$ cat src/rtl/disp_fetch_if.sv
`default_nettype none
// +----------------------------------------------------------------------------+
// | disp_fetch_if : control, AXI4 read-channel and status bundle of the        |
// |                 display frame fetch engine                                  |
// | Revision      : 1.0                                                         |
// +----------------------------------------------------------------------------+
interface disp_fetch_if #(
   parameter int ADDR_W = 32
);
   logic              DISPON;
   logic              FSTART;
   logic [ADDR_W-1:0] DISPADDR;
   logic [15:0]       STRIDE;
   logic [9:0]        FIFO_LEVEL;
   logic [ADDR_W-1:0] ARADDR;
   logic [7:0]        ARLEN;
   logic              ARVALID;
   logic              ARREADY;
   logic              RVALID;
   logic              RLAST;
   logic [1:0]        RRESP;
   logic              RREADY;
   logic              BUSY;
   logic              DONE;
   logic              RD_ERR;

   modport master (
      input  DISPON, FSTART, DISPADDR, STRIDE, FIFO_LEVEL,
      input  ARREADY, RVALID, RLAST, RRESP,
      output ARADDR, ARLEN, ARVALID, RREADY, BUSY, DONE, RD_ERR
   );

   modport slave (
      output DISPON, FSTART, DISPADDR, STRIDE, FIFO_LEVEL,
      output ARREADY, RVALID, RLAST, RRESP,
      input  ARADDR, ARLEN, ARVALID, RREADY, BUSY, DONE, RD_ERR
   );
endinterface
`default_nettype wire

$ cat src/rtl/disp_fetch_ctrl.sv
`default_nettype none
// +----------------------------------------------------------------------------+
// | disp_fetch_ctrl : AXI4 read-master frame fetch engine with FIFO-credit     |
// |                   throttling; optional RRESP checking via                  |
// |                   DISP_FETCH_RRESP_CHK_EN                                  |
// | Revision        : 1.0                                                      |
// +----------------------------------------------------------------------------+
module disp_fetch_ctrl #(
   parameter int ADDR_W     = 32,
   parameter int DATA_W     = 64,
   parameter int BURST_LEN  = 16,
   parameter int H_BURSTS   = 32,
   parameter int V_LINES    = 768,
   parameter int FIFO_DEPTH = 512,
   parameter int MAX_OUTST  = 4
) (
   input  logic       ACLK,
   input  logic       ARST,
   disp_fetch_if.master bus
);
   localparam int C_BURST_BYTES = BURST_LEN * DATA_W / 8;
   localparam int C_INF_W       = $clog2(MAX_OUTST * BURST_LEN + 1);
   localparam int C_OUT_W       = $clog2(MAX_OUTST + 1);
   localparam int C_BX_W        = (H_BURSTS > 1) ? $clog2(H_BURSTS) : 1;
   localparam int C_LY_W        = (V_LINES > 1) ? $clog2(V_LINES) : 1;

   localparam logic [C_BX_W-1:0] C_BX_LAST = C_BX_W'(H_BURSTS - 1);
   localparam logic [C_LY_W-1:0] C_LY_LAST = C_LY_W'(V_LINES - 1);

   localparam logic [1:0] C_S_IDLE  = 2'd0;
   localparam logic [1:0] C_S_ISSUE = 2'd1;
   localparam logic [1:0] C_S_DRAIN = 2'd2;

   logic [1:0]         r_state;
   logic               r_arvalid;
   logic [ADDR_W-1:0]  r_araddr;
   logic               r_rready;
   logic               r_busy;
   logic               r_done;
   logic               r_aborted;
   logic [C_INF_W-1:0] r_inflight;
   logic [C_OUT_W-1:0] r_outst;
   logic [C_BX_W-1:0]  r_bx;
   logic [C_LY_W-1:0]  r_ly;
   logic [ADDR_W-1:0]  r_line;
   logic [15:0]        r_pitch;

   logic               w_acc;
   logic               w_beat;
   logic               w_rlast;
   logic               w_bx_wrap;
   logic               w_last_burst;
   logic [C_INF_W-1:0] w_inflight_n;
   logic [C_OUT_W-1:0] w_outst_n;
   logic [C_BX_W-1:0]  w_bx_n;
   logic [C_LY_W-1:0]  w_ly_n;
   logic [ADDR_W-1:0]  w_line_n;
   logic [ADDR_W-1:0]  w_addr_n;
   logic [31:0]        w_need;
   logic               w_credit;
   logic               w_issue;
   logic               w_rd_err;

   assign w_acc        = r_arvalid & bus.ARREADY;
   // Beats of bursts issued before a reset arrive with zero counters and are dropped.
   assign w_beat       = bus.RVALID & r_rready & (r_inflight != '0);
   assign w_rlast      = bus.RVALID & r_rready & bus.RLAST & (r_outst != '0);
   assign w_bx_wrap    = (r_bx == C_BX_LAST);
   assign w_last_burst = w_bx_wrap & (r_ly == C_LY_LAST);

   always_comb begin
      w_inflight_n = r_inflight;
      w_outst_n    = r_outst;
      if (w_acc) begin
         w_inflight_n = w_inflight_n + C_INF_W'(BURST_LEN);
         w_outst_n    = w_outst_n + C_OUT_W'(1);
      end
      if (w_beat) begin
         w_inflight_n = w_inflight_n - C_INF_W'(1);
      end
      if (w_rlast) begin
         w_outst_n = w_outst_n - C_OUT_W'(1);
      end
   end

   // Burst pointer as it will stand after this cycle's handshake, so a
   // back-to-back request carries the following burst's address.
   always_comb begin
      w_bx_n   = r_bx;
      w_ly_n   = r_ly;
      w_line_n = r_line;
      if (w_acc) begin
         if (w_bx_wrap) begin
            w_bx_n   = '0;
            w_ly_n   = r_ly + C_LY_W'(1);
            w_line_n = r_line + ADDR_W'(r_pitch);
         end else begin
            w_bx_n = r_bx + C_BX_W'(1);
         end
      end
   end

   assign w_addr_n = w_line_n + ADDR_W'(32'(w_bx_n) * 32'(C_BURST_BYTES));
   assign w_need   = 32'(bus.FIFO_LEVEL) + 32'(w_inflight_n) + 32'(BURST_LEN);
   assign w_credit = (w_need <= 32'(FIFO_DEPTH)) && (32'(w_outst_n) < 32'(MAX_OUTST));
   assign w_issue  = (r_state == C_S_ISSUE) && bus.DISPON && (!r_arvalid || w_acc)
                     && !(w_acc && w_last_burst) && w_credit;

   always_ff @(posedge ACLK) begin
      if (ARST) begin
         r_state    <= C_S_IDLE;
         r_arvalid  <= 1'b0;
         r_araddr   <= '0;
         r_rready   <= 1'b0;
         r_busy     <= 1'b0;
         r_done     <= 1'b0;
         r_aborted  <= 1'b0;
         r_inflight <= '0;
         r_outst    <= '0;
         r_bx       <= '0;
         r_ly       <= '0;
         r_line     <= '0;
         r_pitch    <= '0;
      end else begin
         r_rready   <= 1'b1;
         r_done     <= 1'b0;
         r_inflight <= w_inflight_n;
         r_outst    <= w_outst_n;
         r_bx       <= w_bx_n;
         r_ly       <= w_ly_n;
         r_line     <= w_line_n;
         case (r_state)
            C_S_IDLE: begin
               if (bus.FSTART && bus.DISPON && !w_rd_err) begin
                  r_state   <= C_S_ISSUE;
                  r_line    <= bus.DISPADDR;
                  r_pitch   <= bus.STRIDE;
                  r_bx      <= '0;
                  r_ly      <= '0;
                  r_busy    <= 1'b1;
                  r_aborted <= 1'b0;
               end
            end
            C_S_ISSUE: begin
               if (w_issue) begin
                  r_arvalid <= 1'b1;
                  r_araddr  <= w_addr_n;
               end else if (w_acc) begin
                  r_arvalid <= 1'b0;
               end
               if (!bus.DISPON) begin
                  r_aborted <= 1'b1;
               end
               // A request already on the bus must complete before leaving ISSUE.
               if (w_acc && w_last_burst) begin
                  r_state <= C_S_DRAIN;
               end else if (!bus.DISPON && (!r_arvalid || w_acc)) begin
                  r_state <= C_S_DRAIN;
               end
            end
            C_S_DRAIN: begin
               if (r_outst == '0) begin
                  r_state <= C_S_IDLE;
                  r_busy  <= 1'b0;
                  r_done  <= !r_aborted;
               end
            end
            default: begin
               r_state <= C_S_IDLE;
            end
         endcase
      end
   end

`ifdef DISP_FETCH_RRESP_CHK_EN
   logic r_rd_err;
   always_ff @(posedge ACLK) begin
      if (ARST) begin
         r_rd_err <= 1'b0;
      end else if (bus.RVALID && (bus.RRESP != 2'b00)) begin
         r_rd_err <= 1'b1;
      end
   end
   assign w_rd_err = r_rd_err;
`else
   assign w_rd_err = 1'b0;
`endif

   assign bus.ARADDR  = r_araddr;
   assign bus.ARLEN   = 8'(BURST_LEN - 1);
   assign bus.ARVALID = r_arvalid;
   assign bus.RREADY  = r_rready;
   assign bus.BUSY    = r_busy;
   assign bus.DONE    = r_done;
   assign bus.RD_ERR  = w_rd_err;
endmodule
`default_nettype wire

$ cat src/flat_wrapper.sv
// flat-port wrapper written by rule: the top's interface ports become plain ports
module disp_fetch_ctrl_flat 
#(
   parameter int ADDR_W     = 32,
   parameter int DATA_W     = 64,
   parameter int BURST_LEN  = 16,
   parameter int H_BURSTS   = 32,
   parameter int V_LINES    = 768,
   parameter int FIFO_DEPTH = 512,
   parameter int MAX_OUTST  = 4
)
  (ACLK, ARST, bus_DISPON, bus_FSTART, bus_DISPADDR, bus_STRIDE, bus_FIFO_LEVEL, bus_ARREADY, bus_RVALID, bus_RLAST, bus_RRESP, bus_ARADDR, bus_ARLEN, bus_ARVALID, bus_RREADY, bus_BUSY, bus_DONE, bus_RD_ERR);
  disp_fetch_if #(.ADDR_W(ADDR_W)) bus_i ();
  input  logic ACLK;
  input  logic ARST;
  input wire logic [$bits(bus_i.DISPON)-1:0] bus_DISPON;
  input wire logic [$bits(bus_i.FSTART)-1:0] bus_FSTART;
  input wire logic [$bits(bus_i.DISPADDR)-1:0] bus_DISPADDR;
  input wire logic [$bits(bus_i.STRIDE)-1:0] bus_STRIDE;
  input wire logic [$bits(bus_i.FIFO_LEVEL)-1:0] bus_FIFO_LEVEL;
  input wire logic [$bits(bus_i.ARREADY)-1:0] bus_ARREADY;
  input wire logic [$bits(bus_i.RVALID)-1:0] bus_RVALID;
  input wire logic [$bits(bus_i.RLAST)-1:0] bus_RLAST;
  input wire logic [$bits(bus_i.RRESP)-1:0] bus_RRESP;
  output wire logic [$bits(bus_i.ARADDR)-1:0] bus_ARADDR;
  output wire logic [$bits(bus_i.ARLEN)-1:0] bus_ARLEN;
  output wire logic [$bits(bus_i.ARVALID)-1:0] bus_ARVALID;
  output wire logic [$bits(bus_i.RREADY)-1:0] bus_RREADY;
  output wire logic [$bits(bus_i.BUSY)-1:0] bus_BUSY;
  output wire logic [$bits(bus_i.DONE)-1:0] bus_DONE;
  output wire logic [$bits(bus_i.RD_ERR)-1:0] bus_RD_ERR;
  assign bus_i.DISPON = bus_DISPON;
  assign bus_i.FSTART = bus_FSTART;
  assign bus_i.DISPADDR = bus_DISPADDR;
  assign bus_i.STRIDE = bus_STRIDE;
  assign bus_i.FIFO_LEVEL = bus_FIFO_LEVEL;
  assign bus_i.ARREADY = bus_ARREADY;
  assign bus_i.RVALID = bus_RVALID;
  assign bus_i.RLAST = bus_RLAST;
  assign bus_i.RRESP = bus_RRESP;
  assign bus_ARADDR = bus_i.ARADDR;
  assign bus_ARLEN = bus_i.ARLEN;
  assign bus_ARVALID = bus_i.ARVALID;
  assign bus_RREADY = bus_i.RREADY;
  assign bus_BUSY = bus_i.BUSY;
  assign bus_DONE = bus_i.DONE;
  assign bus_RD_ERR = bus_i.RD_ERR;
  disp_fetch_ctrl #(.ADDR_W(ADDR_W), .DATA_W(DATA_W), .BURST_LEN(BURST_LEN), .H_BURSTS(H_BURSTS), .V_LINES(V_LINES), .FIFO_DEPTH(FIFO_DEPTH), .MAX_OUTST(MAX_OUTST)) u_core (.ACLK(ACLK), .ARST(ARST), .bus(bus_i));
endmodule
$ cat config.mk
export PLATFORM = asap7
export DESIGN_NAME = disp_fetch_ctrl_flat
export DESIGN_NICKNAME = d
export VERILOG_FILES = /design/src/rtl/disp_fetch_if.sv /design/src/rtl/disp_fetch_ctrl.sv /design/src/flat_wrapper.sv
export SDC_FILE = /design/constraint.sdc
export NUM_CORES = 1
export LEC_CHECK = 0
export ABC_AREA = 0
export BUFFER_PORTS_ARGS = -buffer_cell BUFx2_ASAP7_75t_R
export CAP_MARGIN = 20
export CORE_ASPECT_RATIO = 1.5
export CORE_UTILIZATION = 35
export CORNER = BC
export CTS_CLUSTER_DIAMETER = 15
export DETAILED_ROUTE_END_ITERATION = 10
export GPL_TIMING_DRIVEN = 0
export PLACE_DENSITY = 0.53
export REMOVE_ABC_BUFFERS = 1
export SLEW_MARGIN = 10
export SYNTH_ARGS = -nofsm -noshare
export SYNTH_HDL_FRONTEND = slang
export SYNTH_SLANG_ARGS = --single-unit
$ cat constraint.sdc
# times in ps, capacitances in fF
create_clock -name ACLK -period 400 [get_ports ACLK]
set_input_delay 80 -clock ACLK [delete_from_list [all_inputs] [get_ports ACLK]]
set_output_delay 80 -clock ACLK [all_outputs]
set_load 1 [all_outputs]
==> impl_metrics.csv <==
group,metric,value,unit
status,outcome,"finished, violations left",
status,violations,"negative setup slack",
critical_path,cpMaxStageDelayCell,"DFFHQNx1",
timing,rsz0062_at_grt,"yes",
placed_design,dp.cells,1179,
global_route,track_usage,0.07668,
layout,seq_area,32.82,um^2
floorplanning,fp.coreArea,337.6,um^2
timing,min_period,428.7,ps
synth,syn_avg_cell_area,0.1241,um^2
placed_design,place_ws,-144.7,ps
cts,numCtsBuffers,9,
pwr,ir_drop,0.003094,V
floorplanning,die_w,17.11,um
routing,drt_iter0_drc,113,
timing,max_freq,2333,MHz
critical_path,critPathRequiredTime,443,ps
critical_path,critPathKind,"flop to flop",
run,cap_viol_max_count,0,
routing,drc,0,
synth,synthAdderAreaFrac,0.01885,
layout,fin_cells,1242,
layout,fillCellCount,1728,
cts,holdBufCountCts,0,
synth,synth_ff_type,"DFFHQNx1",
layout,area_growth,14.06,%
cts,cts_tree,"built",
routing,avgRoutedWirePerCell,2.185,um
synth,synth_warnings,1,
timing,finalClockSkew,4.228,ps
global_route,grt_max_degree,39,
pwr,power.density,8290,nW/um^2
critical_path,path_max_fanout,3,
cts,htree_num_levels,3,
synth,synthXorXnorAreaFrac,0.1236,
floorplanning,die_height,24.67,um
critical_path,crit_chain,"NOR2x1 -> FAx1 -> MAJx2 -> MAJx2 -> OAI22x1 -> NOR2x1 -> XOR2x2 -> NAND2x1 -> XNOR2x2 -> FAx1 -> INVx1 -> FAx1 -> INVx1 -> OR2x2 -> OA31x2 -> OR4x2 -> OR4x2 -> XNOR2x1 -> OA211x2",
timing,tightest_slew,122.5,ps
floorplanning,die_area,422.1,um^2
placed_design,dp_hpwl,2003,um
placed_design,port_buffers,100,
critical_path,critPathArrivalTime,472,ps
synth,seq_area_frac_synth,0.2724,
cts,root_buffer,"BUFx8",
timing,worst_slack,-28.66,ps
routing,final_antenna_net_count,0,
routing,wl,2714,um
cts,clkSlewWorstSetupHoldPaths,17,ps
hold_path,hp-class,"flop to flop",
critical_path,max_stage_delay,44,ps
global_route,grt.overflow.total,0,
floorplanning,rows,83,
synth,syn-cell-area,119.9,um^2
floorplanning,num_io_pins,112,
synth,synth-compound-area-share,0.2290,
synth,yosys.area_share.simple,0.2744,
routing,avgViaCountPerCell,6.932,
cts,clock_latency,45,ps
floorplanning,start_util,0.3551,
global_route,grt_first_pass_wirelength,4179,um
critical_path,cp_num_buf_inv,2,
synth,synth_top_cell_by_area,"DFFHQNx1",
synth,synth_comb_area_leader,"simple AND/OR/NAND/NOR gates",
synth,yosys_register_bits,112,
synth,syn_inst,966,
synth,synthTopCellsByArea,"DFFHQNx1 (27%), XNOR2x2 (7.2%), AND2x2 (6.0%)",
timing,final_max_slew_viol_count,0,
cts,clk_path_buf_depth,2,
critical_path,crit_top_cell,"FAx1",
timing,setup_viol,19,
synth,async_flop_share,0,
cts,clock-sinks,112,
layout,final_layout_size_suffix_gt1_frac,0.4879,
timing,relSlewSlack,0.6172,
layout,fin_nets,1142,
synth,yosysTopAreaCellShare,0.2724,
critical_path,worstSetupEndpointType,"flop",
critical_path,crit_family,"simple AND/OR/NAND/NOR gates",
placed_design,gp_congestion,0.5589,
timing,holdWs,35.72,ps
layout,multiInputGateArea,78.18,um^2
synth,synth_cell_types,48,
pwr,leakagePower,0.09825,uW
layout,num_antenna_cells,0,
timing,hold_violations,0,
routing,via_count,8609,
global_route,grt_pass1_vias,8083,
timing,post-route-period-util,1.072,
critical_path,critPathLaunchType,"flop",
routing,dr.pass1.iters,4,
==> cells by family after synthesis <==
group	after synthesis
AOI/OAI and AO/OA	233
xor gates and xnor gates	92
adders and majority gates	15
buffers and inverters	158
DFF	112
other	2
and+or+nand+nor	354
==> registers in the layout, summed over array words and instances (netlist names) <==
register / cells
u_core.r_pitch: 16
u_core.bus.RREADY: 1
u_core.r_bx: 5
u_core.r_outst: 3
u_core.bus.ARADDR: 32
u_core.r_ly: 10
u_core.r_aborted: 1
u_core.r_line: 32
u_core.r_inflight: 7
u_core.r_state: 2
u_core.bus.ARVALID: 1
u_core.bus.DONE: 1
u_core.bus.BUSY: 1
==> power breakdown <==
part / switching (uW) / internal [uW] / leakage [uW]
clock: 161 / 213 / 0.00302
combinational: 131 / 150 / 0.0764
sequential: 26.8 / 451 / 0.0188
==> cells in the final DEF (no fill, tap or decap), types with 20 or more instances in the layout <==
| cell type | count |
|---|---|
| OR2x2 | 33 |
| AOI21x1 | 20 |
| AO21x1 | 65 |
| AND3x1 | 37 |
| AND2x2 | 82 |
| NAND2x1 | 42 |
| INVx1 | 86 |
| BUFx3 | 45 |
| OA211x2 | 58 |
| XOR2x2 | 34 |
| NOR2x1 | 53 |
| DFFHQNx1 | 101 |
| OR4x1 | 22 |
| BUFx2 | 102 |
| OR3x1 | 30 |
| XNOR2x2 | 54 |
| OA21x2 | 31 |
==> Yosys cell counts, types with 4 or more instances <==
master    number
OA211x2       58
XNOR2x2       54
AND4x1        19
OR3x1         31
INVx1         90
OR2x2         33
OAI22x1        4
NAND2x1       44
OR5x1         13
MAJx2         11
BUFx6f         5
BUFx3          7
XOR2x2        34
OA21x2        31
XNOR2x1        4
AND3x1        38
OR4x1         23
BUFx2         51
AO22x1         4
AND2x2        82
OAI21x1       17
FAx1           4
NOR2x1        53
OA31x2        13
DFFHQNx1     112
AO21x1        66
AOI21x1       20
NOR3x1         7
AOI211x1       7
==> final cells by class <==
| cell class | count | area share |
|---|---|---|
| clock buffers | 14 | 0.02218 |
| clock inverters | 2 | 0.003305 |
| inverters | 91 | 0.02964 |
| multi-input cells | 696 | 0.5717 |
| flip-flops and latches | 112 | 0.2400 |
| well taps | 166 | 0.03540 |
| tie cells | 9 | 0.002879 |
| repair buffers | 152 | 0.09489 |
==> path summary, 6_finish.rpt <==
| path | from | depth (start not counted) | to | slack [ps] |
|---|---|---|---|---|
| hold reg to reg | u_core.r_aborted$_SDFFE_PP0P_ | 1 | u_core.bus.DONE$_SDFF_PP0_ | 36 |
| setup / recovery | u_core.r_line[0]$_SDFF_PP0_ | 19 | u_core.bus.ARADDR[26]$_SDFFE_PP0P_ | -29 |
| setup reg to reg | u_core.r_line[0]$_SDFF_PP0_ | 19 | u_core.bus.ARADDR[26]$_SDFFE_PP0P_ | -29 |
| hold / removal | u_core.r_aborted$_SDFFE_PP0P_ | 1 | u_core.bus.DONE$_SDFF_PP0_ | 36 |
==> per-stage QoR <==
stage,area [um^2],TNS [ps],total power (uW),utilization
6_report,136.7,-308.7,1134,0.4050
5_1_grt,136.7,-550.8,1165,0.4050
4_1_cts,134.8,-321.9,1130,0.3993
3_5_place_dp,128.4,-4480,749.2,0.3802
3_3_place_gp,126.6,-7970,746.5,0.3750
2_1_floorplan,114.5,-4065,697.7,-
==> worst register-to-register path: stages, from the launching register on <==
cell	delay (ps)
DFFHQNx1	44
NOR2x1	16
FAx1	23
MAJx2	26
MAJx2	23
OAI22x1	14
NOR2x1	11
XOR2x2	21
NAND2x1	9
XNOR2x2	32
FAx1	17
INVx1	14
FAx1	18
INVx1	12
OR2x2	19
OA31x2	18
OR4x2	32
OR4x2	38
XNOR2x1	19
OA211x2	22
==> repair_timing <==
item,4_1_cts,5_1_grt
endpoints found under the setup margin,33,32
setup buffers,24,21
gates cloned,2,0
pin swaps,36,19
gates resized for setup,19,6
==> layer usage <==
metal  global-route usage  wire length (um)  vias up  share of wire
M7                      0                 0        -              0
M6                      0                 0        0              0
M5                0.01583                51        0          0.019
M4                0.01570               121       54          0.045
M3                 0.1770              1493      259           0.55
M2                 0.1585              1048     4792           0.39
M1                      -                 -     3504              -
(Power assumes the default switching activity.)
